`src/rtl/vga_timing_gen.sv`:
```
// vga_timing_gen
//   Parametrised VGA raster generator. A free-running h/v counter pair feeds a
//   two-stage output pipeline:
//     stage 1: x, y, fetch   (fetch coordinates handed to the pixel source)
//     stage 2: hsync, vsync, de, line_start, frame_start, red/green/blue
//   All stage-2 outputs describe the same pixel, so they stay mutually aligned.
//
//   Optional feature macro: VGA_TEST_PATTERN_EN
//     defined   -> pattern_sel selects pix_in / white / colour bars / quadrants
//     undefined -> pattern_sel is ignored, RGB is the registered pix_in
//
// Ports
//   CLK          in   pixel clock
//   RST          in   synchronous active-high reset (wins over en)
//   en           in   clock enable for counters, pipeline and latched pattern
//   pattern_sel  in   0 pix_in, 1 white, 2 colour bars, 3 quadrants
//   pix_in       in   {R,G,B} for the (x,y) currently presented
//   x, y         out  fetch column / row (stage 1)
//   fetch        out  x,y inside the visible area (stage 1)
//   hsync/vsync  out  sync pulses, active level HS_POL / VS_POL (stage 2)
//   de           out  RGB valid (stage 2)
//   line_start   out  pulse with the first de of each visible line
//   frame_start  out  pulse with pixel (0,0)
//   red/green/blue out colour channels, zero whenever de = 0

module vga_timing_gen #(
    parameter int H_VISIBLE  = 305,
    parameter int H_FRONT    = 7,
    parameter int H_SYNC     = 46,
    parameter int H_BACK     = 23,
    parameter int V_VISIBLE  = 480,
    parameter int V_FRONT    = 10,
    parameter int V_SYNC     = 2,
    parameter int V_BACK     = 33,
    parameter int HS_POL     = 0,
    parameter int VS_POL     = 0,
    parameter int COLOR_BITS = 1,
    parameter int CNT_BITS   = 10
) (
    input  logic                      CLK,
    input  logic                      RST,
    input  logic                      en,
    input  logic [1:0]                pattern_sel,
    input  logic [3*COLOR_BITS-1:0]   pix_in,
    output logic [CNT_BITS-1:0]       x,
    output logic [CNT_BITS-1:0]       y,
    output logic                      fetch,
    output logic                      hsync,
    output logic                      vsync,
    output logic                      de,
    output logic                      line_start,
    output logic                      frame_start,
    output logic [COLOR_BITS-1:0]     red,
    output logic [COLOR_BITS-1:0]     green,
    output logic [COLOR_BITS-1:0]     blue
);

    typedef logic [CNT_BITS-1:0] cnt_t;

    localparam int H_TOTAL = H_VISIBLE + H_FRONT + H_SYNC + H_BACK;
    localparam int V_TOTAL = V_VISIBLE + V_FRONT + V_SYNC + V_BACK;

    localparam cnt_t H_LAST = cnt_t'(H_TOTAL - 1);
    localparam cnt_t V_LAST = cnt_t'(V_TOTAL - 1);
    localparam cnt_t H_VIS  = cnt_t'(H_VISIBLE);
    localparam cnt_t V_VIS  = cnt_t'(V_VISIBLE);
    localparam cnt_t H_SS   = cnt_t'(H_VISIBLE + H_FRONT);
    localparam cnt_t H_SE   = cnt_t'(H_VISIBLE + H_FRONT + H_SYNC);
    localparam cnt_t V_SS   = cnt_t'(V_VISIBLE + V_FRONT);
    localparam cnt_t V_SE   = cnt_t'(V_VISIBLE + V_FRONT + V_SYNC);

    localparam logic HS_ACT = (HS_POL != 0);
    localparam logic VS_ACT = (VS_POL != 0);

    cnt_t                    r_h;
    cnt_t                    r_v;
    logic                    w_vis;
    logic                    w_hs_act;
    logic                    w_vs_act;
    logic [3*COLOR_BITS-1:0] w_rgb;

    // Raster counters: v advances on the h wrap and wraps itself after the
    // last line, so a frame is exactly H_TOTAL*V_TOTAL enabled clocks.
    always_ff @(posedge CLK) begin
        if (RST) begin
            r_h <= '0;
            r_v <= '0;
        end else if (en) begin
            if (r_h == H_LAST) begin
                r_h <= '0;
                r_v <= (r_v == V_LAST) ? '0 : r_v + 1'b1;
            end else begin
                r_h <= r_h + 1'b1;
            end
        end
    end

    assign w_vis = (r_h < H_VIS) && (r_v < V_VIS);

    // Stage 1: present the fetch coordinates to the pixel source.
    always_ff @(posedge CLK) begin
        if (RST) begin
            x     <= '0;
            y     <= '0;
            fetch <= 1'b0;
        end else if (en) begin
            x     <= r_h;
            y     <= r_v;
            fetch <= w_vis;
        end
    end

    // Sync regions are decoded from the stage-1 coordinates so that the
    // stage-2 syncs line up with de and RGB without extra delay registers.
    assign w_hs_act = (x >= H_SS) && (x < H_SE);
    assign w_vs_act = (y >= V_SS) && (y < V_SE);

`ifdef VGA_TEST_PATTERN_EN
    localparam int   BAR_W  = H_VISIBLE / 8;
    localparam cnt_t BAR_WC = cnt_t'(BAR_W);
    localparam cnt_t H_HALF = cnt_t'(H_VISIBLE / 2);
    localparam cnt_t V_HALF = cnt_t'(V_VISIBLE / 2);

    logic [1:0] r_pat;
    cnt_t       w_bar_q;
    logic [2:0] w_bar;

    // Pattern changes only take effect at the (0,0) counter state, so the
    // new selection starts exactly with the first pixel of a frame.
    always_ff @(posedge CLK) begin
        if (RST)
            r_pat <= 2'd0;
        else if (en && (r_h == '0) && (r_v == '0))
            r_pat <= pattern_sel;
    end

    // The last bar absorbs the remainder columns of H_VISIBLE/8.
    always_comb begin
        w_bar_q = x / BAR_WC;
        w_bar   = (w_bar_q > cnt_t'(7)) ? 3'd7 : w_bar_q[2:0];
    end

    always_comb begin
        w_rgb = pix_in;
        case (r_pat)
            2'd1: w_rgb = '1;
            2'd2: w_rgb = {{COLOR_BITS{w_bar[2]}}, {COLOR_BITS{w_bar[1]}},
                           {COLOR_BITS{w_bar[0]}}};
            2'd3: begin
                if (x < H_HALF)
                    w_rgb = {{COLOR_BITS{1'b0}}, {COLOR_BITS{1'b1}},
                             {COLOR_BITS{(y < V_HALF)}}};
                else if (x > H_HALF)
                    w_rgb = {{COLOR_BITS{1'b1}}, {(2*COLOR_BITS){1'b0}}};
                else
                    w_rgb = '0;
            end
            default: w_rgb = pix_in;
        endcase
    end
`else
    logic w_unused_sel;
    assign w_unused_sel = ^pattern_sel;
    assign w_rgb        = pix_in;
`endif

    // Stage 2: pixel source output is captured here alongside syncs/strobes.
    always_ff @(posedge CLK) begin
        if (RST) begin
            hsync       <= ~HS_ACT;
            vsync       <= ~VS_ACT;
            de          <= 1'b0;
            line_start  <= 1'b0;
            frame_start <= 1'b0;
            red         <= '0;
            green       <= '0;
            blue        <= '0;
        end else if (en) begin
            hsync       <= w_hs_act ? HS_ACT : ~HS_ACT;
            vsync       <= w_vs_act ? VS_ACT : ~VS_ACT;
            de          <= fetch;
            line_start  <= fetch && (x == '0);
            frame_start <= fetch && (x == '0) && (y == '0);
            {red, green, blue} <= fetch ? w_rgb : '0;
        end
    end

endmodule

```
`config.mk`:
```
export PLATFORM = asap7
export DESIGN_NAME = vga_timing_gen
export DESIGN_NICKNAME = d
export VERILOG_FILES = /design/src/rtl/vga_timing_gen.sv
export SDC_FILE = /design/constraint.sdc
export NUM_CORES = 1
export LEC_CHECK = 0
export BUFFER_PORTS_ARGS = -buffer_cell BUFx4_ASAP7_75t_R
export CAP_MARGIN = 15
export CORE_MARGIN = 1
export CORE_UTILIZATION = 45
export CORNER = TC
export DETAILED_ROUTE_END_ITERATION = 8
export HOLD_SLACK_MARGIN = 6.0
export PLACE_DENSITY = 0.7
export SYNTH_ARGS = -nofsm -noshare
export SYNTH_HDL_FRONTEND = slang
export SYNTH_SLANG_ARGS = --single-unit
```
`constraint.sdc`:
```
# times in ps, capacitances in fF
create_clock -name CLK -period 469 [get_ports CLK]
set_clock_uncertainty 20 [all_clocks]
set_input_delay 93.8 -clock CLK [delete_from_list [all_inputs] [get_ports CLK]]
set_output_delay 93.8 -clock CLK [all_outputs]
set_load 1 [all_outputs]
```
After elaboration in Yosys (flattened, before gate mapping) --
Cells that the tools add are included.
Operators by class: $add $sub $neg 2, magnitude comparators 6, equality and inequality tests 2, multiplexer cells 5, reduce and logical (&&, ||, !) cells 8
Operators by type and width (count):
- < comparator 10 x 9 -> 1 bit (second input constant) | 4
- adder 10 x 1 -> 10 bit (second input constant) | 2
- >= comparator 10 x 9 -> 1 bit (second input constant) | 2
- logical NOT 10 bit | 2
- two-way mux 10 bit | 2
- equality test 10 bit (second input constant) | 1
- equality test 10 x 9 -> 1 bit (second input constant) | 1
- logical AND 1 bit | 5
- two-way mux 3 bit | 1
- two-way mux 1 bit | 2
- AND reduction 2 bit | 1
Storage, ports and cells: flip-flop bits (word level) 49, bits of input ports 8, output and inout port bits 29

Longest topological paths before layout --
Gate-level depths: netlist of run 1.
depth after elaboration 3, mapped depth 7, gate-level depth less buffers 4

Least setup slack after synthesis of run 1 --
OpenSTA, ideal clock, no wires.
path kind input to register, from in en, to reg r_v[1], arrival time 264.0 ps, slack 164.8 ps, stages 7, cell sequence BUFx2 NAND2x1 OR5x1 BUFx6f BUFx12f OAI21x1 AND3x2
On the way: longest elaborated chain between the ends 1
RTL lines:
- start: declaration | RTL line 42 | input logic en,
- AND reduction 2 bit (no source line)
- end signal: assignment | RTL line 91 | r_v <= (r_v == V_LAST) ? '0 : r_v + 1'b1;
- end: declaration | RTL line 76 | cnt_t r_v;
Every way passes these cells. A chain may end at the register's enable or synchronous reset.

Worst setup path in the final report of run 1 --
from reg r_h[5], to reg r_v[1]
On the way: longest elaborated chain between the ends 2
RTL lines:
- start: declaration | RTL line 75 | cnt_t r_h;
- start signal: assignment | RTL line 93 | r_h <= r_h + 1'b1;
- equality test 10 x 9 -> 1 bit | RTL line 89 | if (r_h == H_LAST) begin
- AND reduction 2 bit (no source line)
Every way passes these cells.

==> results.py, run 1 <==
metrics = {
    "clocking": {
        "clock_sinks": 49,
        "cts_setup_buffers": 0,
        "cts_made_buffers": 5,
        "ctsLongestPathBuffers": 2,
        "insertion_delay_ps": 58,
        "htree_levels": 2,
        "cts_resized": 0,
        "cts.clk_slew.worst_paths_ps": 45,
        "cts_root_buf": "BUFx2",
        "cts_tree": "done",
        "ctsHoldBuffers": 0,
    },
    "power_and_ir_drop": {
        "p_per_area_mw_per_mm2": 5952,
        "swShare_pct": 24.33,
        "internal_power_mw": 0.1771,
        "p_clk_share_pct": 33.4,
        "p_switching_mw": 0.05693,
        "seq_power_share_pct": 55.6,
        "p_leak_nw": 35.72,
        "ir_worst_vdd_v": 0.001532,
        "power_frac_comb_pct": 11.0,
    },
    "synth": {
        "yosysTopAreaCell": "DFFHQNx1",
        "synthArstFlopShare_pct": 0,
        "ys_warn_count": 1,
        "synth_comb_area_leader": "simple AND/OR/NAND/NOR gates",
        "yosysSeqAreaShare_pct": 41.63,
        "syn_area_um2": 34.32,
        "ys_ff_latch": 49,
        "synth_top_area_share_pct": 41.63,
        "synth_nets": 276,
        "yosys.area_share.simple_pct": 30.63,
        "synthXorXnorAreaFrac_pct": 1.402,
        "synth_flop_cell": "DFFHQNx1",
        "avgSynthCellArea_um2": 0.1281,
        "syn_inst": 268,
        "yosys.area_share.adder_pct": 0,
        "synth.distinct_cells": 30,
        "yosys-top-cells-area": "DFFHQNx1, OA211x2, NAND2x1, INVx1, OAI21x1",
        "synth_compound_area_share_pct": 16.36,
    },
    "critical_path": {
        "crit_family": "simple AND/OR/NAND/NOR gates",
        "cp_common_cell": "OR5x1",
        "crit_chain": "OR5x1 > OR5x1 > BUFx3 > OAI21x1 > AND3x2",
        "crit_required_ps": 496,
        "cp-end-kind": "flip-flop",
        "cpPeakStageDelay_ps": 102,
        "reg2reg_depth": 5,
        "r2r_slack_ps": 100,
        "cp_max_fo": 16,
        "crit_path_top_delay_cell": "OR5x1",
        "r2r-start": "r_h[5]",
        "path_buf_inv": 1,
        "crit_type": "reg -> reg",
        "arrival_ps": 396,
        "reg2reg_to": "r_v[1]",
        "worstSetupStartpointType": "flip-flop",
    },
    "placement": {
        "portBuffers": 34,
        "dp_hpwl_um": 435.8,
        "pre_cts_ws_ps": 89.55,
        "globalplace.congestion": 0.5499,
    },
    "finish": {
        "drive_gt1_share_pct": 34.24,
        "final_nets": 302,
        "n_fill_cell": 379,
        "antenna-diode-count": 0,
        "area_delta_synth_final_pct": 14.57,
    },
    "routing": {
        "drtIter0Drc": 69,
        "wire_per_inst_um": 1.688,
        "post_drt_via_cell_ratio": 6.641,
        "antenna_left": 0,
        "vias": 2384,
        "wl_um": 606,
        "dr.pass1.iters": 3,
        "drc": 0,
    },
    "flow_run": {
        "maxCapViolations": 0,
    },
    "timing": {
        "rsz0062_at_grt": "false",
        "fin_crit_sh_pct": 78.63,
        "max_clock_freq_mhz": 2712,
        "setup-tns-final_ps": 0,
        "finalWorstSetupSlack_ps": 100.2,
        "slew_violations": 0,
        "setup_viol": 0,
        "tightest_slew_ps": 140.9,
        "finalCriticalPeriod_ps": 368.8,
        "hold_viol": 0,
        "relSlewSlack_pct": 55.96,
    },
    "floorplanning": {
        "die_w_um": 10.73,
        "start_util_pct": 45.69,
        "fp-row-count": 32,
        "io_pins": 37,
        "core_um2": 75.12,
        "die-area_um2": 115.2,
        "die_y_um": 10.73,
    },
    "worst_hold_path": {
        "hold_path.startpoint": "y[9]",
        "hp-class": "reg -> reg",
        "hold_depth": 1,
        "hold_path_end": "y[9]",
    },
    "grt": {
        "grt_pass1_vias": 2195,
        "grt_pass1_wl_um": 982,
        "grtUsageTotal_pct": 6.592,
        "grt_overflow": 0,
        "grt_max_degree": 37,
    },
    "status": {
        "status": "complete, no violations",
    },
}
[metrics by stage]
step / hold WS [ps] / std cells / power [mW] / area, µm² / util [%]
6_report: 36.03 / 359 / 0.2340 / 39.32 / 52.35
5_1_grt: 35.39 / 359 / 0.2395 / 39.32 / 52.35
4_1_cts: 36.05 / 359 / 0.2347 / 39.32 / 52.35
3_5_place_dp: 37.66 / 351 / 0.1616 / 38.33 / 51.03
3_3_place_gp: 36.82 / 351 / 0.1615 / 38.33 / 51.03
2_1_floorplan: 33.34 / 268 / 0.1538 / 34.32 / -
[synthesized netlist by cell type, drive strengths merged (2+ instances only)]
library cell / count
AND2: 7
AND3: 16
AND4: 6
AND5: 4
AO21: 3
BUF: 18
DFFHQN: 49
INV: 42
NAND2: 28
NOR2: 8
NOR3: 5
OA21: 8
OA211: 22
OA31: 2
OAI21: 10
OR2: 10
OR3: 8
OR4: 6
OR5: 10
XNOR2: 2
[power groups by stage]
stage	clock network (mW)	registers, mW	logic (mW)
2_1_floorplan	0	0.134	0.0196
3_3_place_gp	0	0.136	0.0258
3_5_place_dp	0	0.136	0.0259
4_1_cts	0.0786	0.130	0.0259
5_1_grt	0.0821	0.130	0.0270
6_report	0.0782	0.130	0.0258
[cell type report]
type / instances / area, µm² / share of cell area [%]
clock buffers: 7 / 0.9185 / 2.336
multi-input cells: 159 / 16.61 / 42.23
well taps: 64 / 1.866 / 4.746
inverters: 42 / 1.837 / 4.672
clock inverters: 1 / 0.07290 / 0.1854
repair buffers: 37 / 3.732 / 9.492
flip-flops and latches: 49 / 14.29 / 36.34
[cells by family after synthesis]
kind of cell / after synthesis
AOI/OAI and AO/OA: 48
xor gates and xnor gates: 3
buffers and inverters: 60
DFF: 49
and+or+nand+nor: 108
[layer usage]
metal,vias to the layer above,wire [µm],global-route usage [%]
M5,0,20,2.087
M7,-,0,0
M3,111,290,12.99
M4,20,42,1.650
M6,0,0,0
M2,1288,252,15.44
M1,965,-,-
[placed cells by master, fill, tap and decap left out, types with 2 or more instances in the layout]
cell type / count
AND4x1: 6
OA21x2: 8
BUFx3: 3
AO21x1: 3
OR5x1: 10
AND3x2: 3
BUFx2: 5
AND3x1: 13
BUFx4: 34
OA211x2: 22
NOR3x1: 5
NOR2x1: 8
OAI21x1: 10
OA31x2: 2
XNOR2x2: 2
OR2x2: 10
AND2x2: 6
OR4x1: 5
INVx1: 42
DFFHQNx1: 49
NAND2x1: 28
AND5x1: 4
OR3x1: 8
[flip-flops by register name, summed over array words and instances (netlist names)]
| name | flops |
|---|---|
| line_start | 1 |
| fetch | 1 |
| green | 1 |
| frame_start | 1 |
| y | 10 |
| de | 1 |
| hsync | 1 |
| blue | 1 |
| x | 10 |
| red | 1 |
| vsync | 1 |
| r_v | 10 |
| r_h | 10 |
[worst max path at each step]
| stage | start | to | slack (ps) | cells after the start |
|---|---|---|---|---|
| floorplan | en | r_v[1] | 165 | 7 |
| global placement | en | r_v[1] | 91 | 6 |
| detailed placement | en | r_v[1] | 90 | 6 |
| CTS | r_h[5] | r_v[1] | 102 | 5 |
| global route | r_h[5] | r_v[1] | 96 | 5 |
| finish | r_h[5] | r_v[1] | 100 | 5 |
Power figures use the tool's default switching activity.
==> run 2: changes to the inputs <==
--- a/config.mk
+++ b/config.mk
@@ -12,7 +12,7 @@
 export CORNER = TC
 export DETAILED_ROUTE_END_ITERATION = 8
 export HOLD_SLACK_MARGIN = 6.0
-export PLACE_DENSITY = 0.7
+export PLACE_DENSITY = 0.72
 export SYNTH_ARGS = -nofsm -noshare
 export SYNTH_HDL_FRONTEND = slang
 export SYNTH_SLANG_ARGS = --single-unit
==> constraint.sdc (replaced) <==
# times in ps, capacitances in fF
create_clock -name CLK -period 320 [get_ports CLK]
set_clock_uncertainty 20 [all_clocks]
set_input_delay 64 -clock CLK [delete_from_list [all_inputs] [get_ports CLK]]
set_output_delay 64 -clock CLK [all_outputs]
set_load 1 [all_outputs]
==> results.py, run 2 (synthesized netlist as in run 1, its figures left out) <==
metrics = {
    "status": {
        "status": "complete, no violations",
    },
    "critical_path": {
        "cp_common_cell": "OR5x1",
        "cp_max_fo": 19,
        "cp-end-kind": "flip-flop",
        "crit_type": "reg -> reg",
        "reg2reg_depth": 5,
        "cpPeakStageDelay_ps": 62,
        "crit_path_top_delay_cell": "DFFHQNx1",
        "crit_required_ps": 343,
        "worstSetupStartpointType": "flip-flop",
        "arrival_ps": 328,
        "crit_chain": "OR5x1 > OR5x1 > BUFx6f > OR5x1 > OAI21x1",
    },
    "grt": {
        "grt_pass1_vias": 2279,
        "grtUsageTotal_pct": 6.741,
        "grt_max_degree": 32,
        "grt_overflow": 0,
        "grt_pass1_wl_um": 1010,
    },
    "finish": {
        "final_util_pct": 54.06,
        "antenna-diode-count": 0,
        "area_delta_synth_final_pct": 18.31,
        "drive_gt1_share_pct": 37.22,
        "n_fill_cell": 373,
        "final_common_cell": "DFFHQNx1",
        "final_cell_mix": "DFFHQNx1, INVx1, BUFx4",
        "final_nets": 316,
    },
    "floorplanning": {
        "core_um2": 75.12,
        "die_w_um": 10.73,
        "die_y_um": 10.73,
        "die-area_um2": 115.2,
        "fp-row-count": 32,
        "io_pins": 37,
        "start_util_pct": 45.69,
    },
    "routing": {
        "antenna_left": 0,
        "wl_um": 605,
        "dr.pass1.iters": 4,
        "vias": 2445,
        "wire_per_inst_um": 1.622,
        "drc": 0,
        "drtIter0Drc": 60,
        "post_drt_via_cell_ratio": 6.555,
    },
    "clocking": {
        "clock_sinks": 49,
        "cts_made_buffers": 5,
        "htree_levels": 2,
        "ctsLongestPathBuffers": 2,
        "ctsHoldBuffers": 0,
        "cts_resized": 0,
        "cts_tree": "done",
        "cts_setup_buffers": 0,
        "cts_root_buf": "BUFx2",
        "insertion_delay_ps": 58,
        "cts.clk_slew.worst_paths_ps": 44,
    },
    "timing": {
        "tightest_slew_ps": 93.49,
        "setup_viol": 0,
        "slew_violations": 0,
        "finalCriticalPeriod_ps": 304.9,
        "rsz0062_at_grt": "false",
        "relSlewSlack_pct": 70.78,
        "setup-tns-final_ps": 0,
        "max_clock_freq_mhz": 3280,
        "fin_crit_sh_pct": 95.27,
        "hold_viol": 0,
    },
    "power_and_ir_drop": {
        "ir_worst_vdd_v": 0.002981,
        "p_leak_nw": 38.30,
        "p_per_area_mw_per_mm2": 8449,
    },
    "flow_run": {
        "maxCapViolations": 0,
    },
    "placement": {
        "dp_hpwl_um": 456.2,
        "globalplace.congestion": 0.5547,
        "portBuffers": 34,
    },
    "worst_hold_path": {
        "hold_depth": 2,
        "hp-class": "in -> reg",
    },
}
-- run 2: cell count changes in the layout (fill, tap and decap cells not counted) --
cell / previous run / this run
BUFx3: 3 / 16
BUFx6f: 0 / 1
-- run 2: metrics by stage --
stage | hold slack, ps | cell area, µm² | worst slack (ps) | cells | power (mW)
4_1_cts | 7.952 | 40.61 | 16.55 | 373 | 0.3447
3_5_place_dp | 37.91 | 39.61 | 22.76 | 365 | 0.2390
6_report | 9.784 | 40.61 | 15.14 | 373 | 0.3431
2_1_floorplan | 33.34 | 34.32 | 20.23 | 268 | 0.2254
5_1_grt | 6.178 | 40.61 | 9.462 | 373 | 0.3517
3_3_place_gp | 37.38 | 39.61 | 24.87 | 365 | 0.2387
-- run 2: power breakdown --
group / internal, mW / switching, mW
registers: 0.185 / 0.00406
logic: 0.0223 / 0.0192
clock network: 0.0539 / 0.0586
total: 0.261 / 0.0819
-- run 2: worst paths after layout --
path | end | slack [ps] | startpoint
hold / removal | x[0] | 10 | RST
hold reg to reg | y[9] | 35 | y[9]
setup / recovery | r_v[6] | 15 | r_h[5]
setup reg to reg | r_v[6] | 15 | r_h[5]
-- run 2: final cells by class --
class	count	area [µm²]	share of cell area (%)
inverters	42	1.837	4.524
well taps	64	1.866	4.596
clock inverters	1	0.07290	0.1795
multi-input cells	159	16.61	40.90
flip-flops and latches	49	14.29	35.19
repair buffers	51	5.016	12.35
clock buffers	7	0.9185	2.262
-- run 2: metal layers --
metal | wire (µm) | track usage (%)
M2 | 247 | 15.61
M3 | 292 | 13.27
M4 | 47 | 2.009
M5 | 17 | 2.013
M6 | 0 | 0
M7 | 0 | 0
-- run 2: worst max-delay path, delay by kind of cell (launching register included) --
kind | cells | cell delay, ps
flops | 1 | 62
compound gates | 1 | 10
simple gates | 3 | 165
buf+inv | 1 | 30
==> run 3: changes to the inputs <==
--- a/config.mk
+++ b/config.mk
@@ -7,12 +7,13 @@
 export LEC_CHECK = 0
 export BUFFER_PORTS_ARGS = -buffer_cell BUFx4_ASAP7_75t_R
 export CAP_MARGIN = 15
-export CORE_MARGIN = 1
+export CORE_MARGIN = 2
 export CORE_UTILIZATION = 45
 export CORNER = TC
 export DETAILED_ROUTE_END_ITERATION = 8
 export HOLD_SLACK_MARGIN = 6.0
 export PLACE_DENSITY = 0.72
+export REMOVE_ABC_BUFFERS = 1
 export SYNTH_ARGS = -nofsm -noshare
 export SYNTH_HDL_FRONTEND = slang
 export SYNTH_SLANG_ARGS = --single-unit
==> results.py, run 3 (synthesized netlist as in run 1, its figures left out) <==
metrics = {
    "clocking": {
        "ctsLongestPathBuffers": 2,
        "cts_root_buf": "BUFx2",
        "ctsHoldBuffers": 0,
        "clock_sinks": 49,
        "cts_resized": 0,
        "cts_made_buffers": 5,
        "cts_tree": "done",
        "insertion_delay_ps": 58,
        "cts_setup_buffers": 0,
        "htree_levels": 2,
        "cts.clk_slew.worst_paths_ps": 46,
    },
    "timing": {
        "tightest_slew_ps": 62.67,
        "setup-tns-final_ps": 0,
        "relSlewSlack_pct": 80.41,
        "fin_crit_sh_pct": 96.24,
        "slew_violations": 0,
        "setup_viol": 0,
        "hold_viol": 0,
        "max_clock_freq_mhz": 3247,
        "rsz0062_at_grt": "false",
        "finalCriticalPeriod_ps": 308.0,
        "finalWorstSetupSlack_ps": 12.04,
        "timing.hold.ws_ps": 8.959,
    },
    "critical_path": {
        "crit_path_end": "r_v[6]",
        "r2r_slack_ps": 12,
        "reg2reg_to": "r_v[6]",
        "crit_path_top_delay_cell": "DFFHQNx1",
        "cp_common_cell": "OR5x1",
        "cpPeakStageDelay_ps": 61,
        "reg2reg_depth": 5,
        "cp-end-kind": "flip-flop",
        "crit_chain": "OR5x1 > OR5x1 > BUFx6f > OR5x1 > OAI21x1",
        "r2r-start": "r_h[6]",
        "cp_max_fo": 19,
        "crit_required_ps": 342,
        "crit_start": "r_h[6]",
        "worstSetupStartpointType": "flip-flop",
        "crit_type": "reg -> reg",
        "arrival_ps": 330,
    },
    "power_and_ir_drop": {
        "p_per_area_mw_per_mm2": 7767,
        "ir_worst_vdd_v": 0.002008,
        "p_leak_nw": 37.85,
    },
    "routing": {
        "drc": 0,
        "dr.pass1.iters": 4,
        "post_drt_via_cell_ratio": 6.627,
        "wl_um": 649,
        "antenna_left": 0,
        "drtIter0Drc": 51,
        "wire_per_inst_um": 1.740,
        "vias": 2472,
    },
    "finish": {
        "final_cell_mix": "DFFHQNx1, INVx1, BUFx4",
        "final_common_cell": "DFFHQNx1",
        "drive_gt1_share_pct": 37.62,
        "antenna-diode-count": 0,
        "final_nets": 318,
        "area_delta_synth_final_pct": 17.55,
        "fin_area_um2": 40.34,
    },
    "placement": {
        "pre_cts_ws_ps": 23.01,
        "dp_hpwl_um": 499.1,
        "place_area_um2": 39.73,
        "portBuffers": 34,
        "globalplace.congestion": 0.5422,
    },
    "flow_run": {
        "maxCapViolations": 0,
    },
    "grt": {
        "grt_pass1_wl_um": 1066,
        "grt_overflow": 0,
        "grt_pass1_vias": 2253,
        "grtUsageTotal_pct": 4.862,
        "grt_max_degree": 22,
    },
    "floorplanning": {
        "fp-row-count": 31,
        "die_w_um": 12.73,
        "die_y_um": 12.73,
        "start_util_pct": 47.46,
        "core_um2": 72.32,
        "io_pins": 37,
        "die-area_um2": 162.1,
    },
    "worst_hold_path": {
        "hp-class": "in -> reg",
    },
    "status": {
        "status": "complete, no violations",
    },
}
[run 3: changes by cell type in the layout (fill, tap and decap cells not counted)]
cell / delta
BUFx4f: -1
BUFx24: -1
INVx5: +1
BUFx3: +2
BUFx2: +1
[run 3: how the worst min path moves through the flow]
stage,startpoint,end,slack [ps],cells after the start
floorplan,y[9],y[9],33,1
global placement,y[9],y[9],36,1
detailed placement,y[9],y[9],36,1
CTS,RST,x[0],8,2
global route,RST,x[0],6,2
finish,RST,r_v[5],9,2
[run 3: final cells by class]
class / count / area, µm²
clock buffers: 6 / 0.4374
clock inverters: 2 / 0.1750
fillers: 390 / 31.97
inverters: 42 / 1.837
multi-input cells: 159 / 16.61
flip-flops and latches: 49 / 14.29
well taps: 62 / 1.808
repair buffers: 53 / 5.190
[run 3: report_power, final]
part	switching, mW	leakage (nW)	internal [mW]	total (mW)
clock	0.0596	0.614	0.0225	0.0821
combinational	0.0195	26.4	0.0227	0.0422
sequential	0.00398	10.9	0.185	0.189
total	0.0831	37.8	0.230	0.313
[run 3: worst max-delay path: cells and delay by family, from the launching register on]
kind | cells | cell delay (ps)
AO/OA/AOI/OAI | 1 | 10
AND/OR/NAND/NOR | 3 | 165
flip-flops | 1 | 61
buffers and inverters | 1 | 30
[run 3: stage by stage]
stage,total power [mW],utilization [%],std cells
finish,0.3133,55.79,373
global route,0.3218,55.79,373
CTS,0.3150,55.79,373
detailed placement,0.2398,54.94,365
global placement,0.2395,54.94,365
floorplan,0.2196,-,250
[run 3: routing by layer]
layer  wire length, µm  track usage [%]  vias to the layer above
M3                 312            9.192                      113
M4                  44            1.650                       26
M1                   -                -                      997
M6                   0                0                        0
M7                   0                0                        -
M5                  16            1.219                        0
M2                 275            11.57                     1336
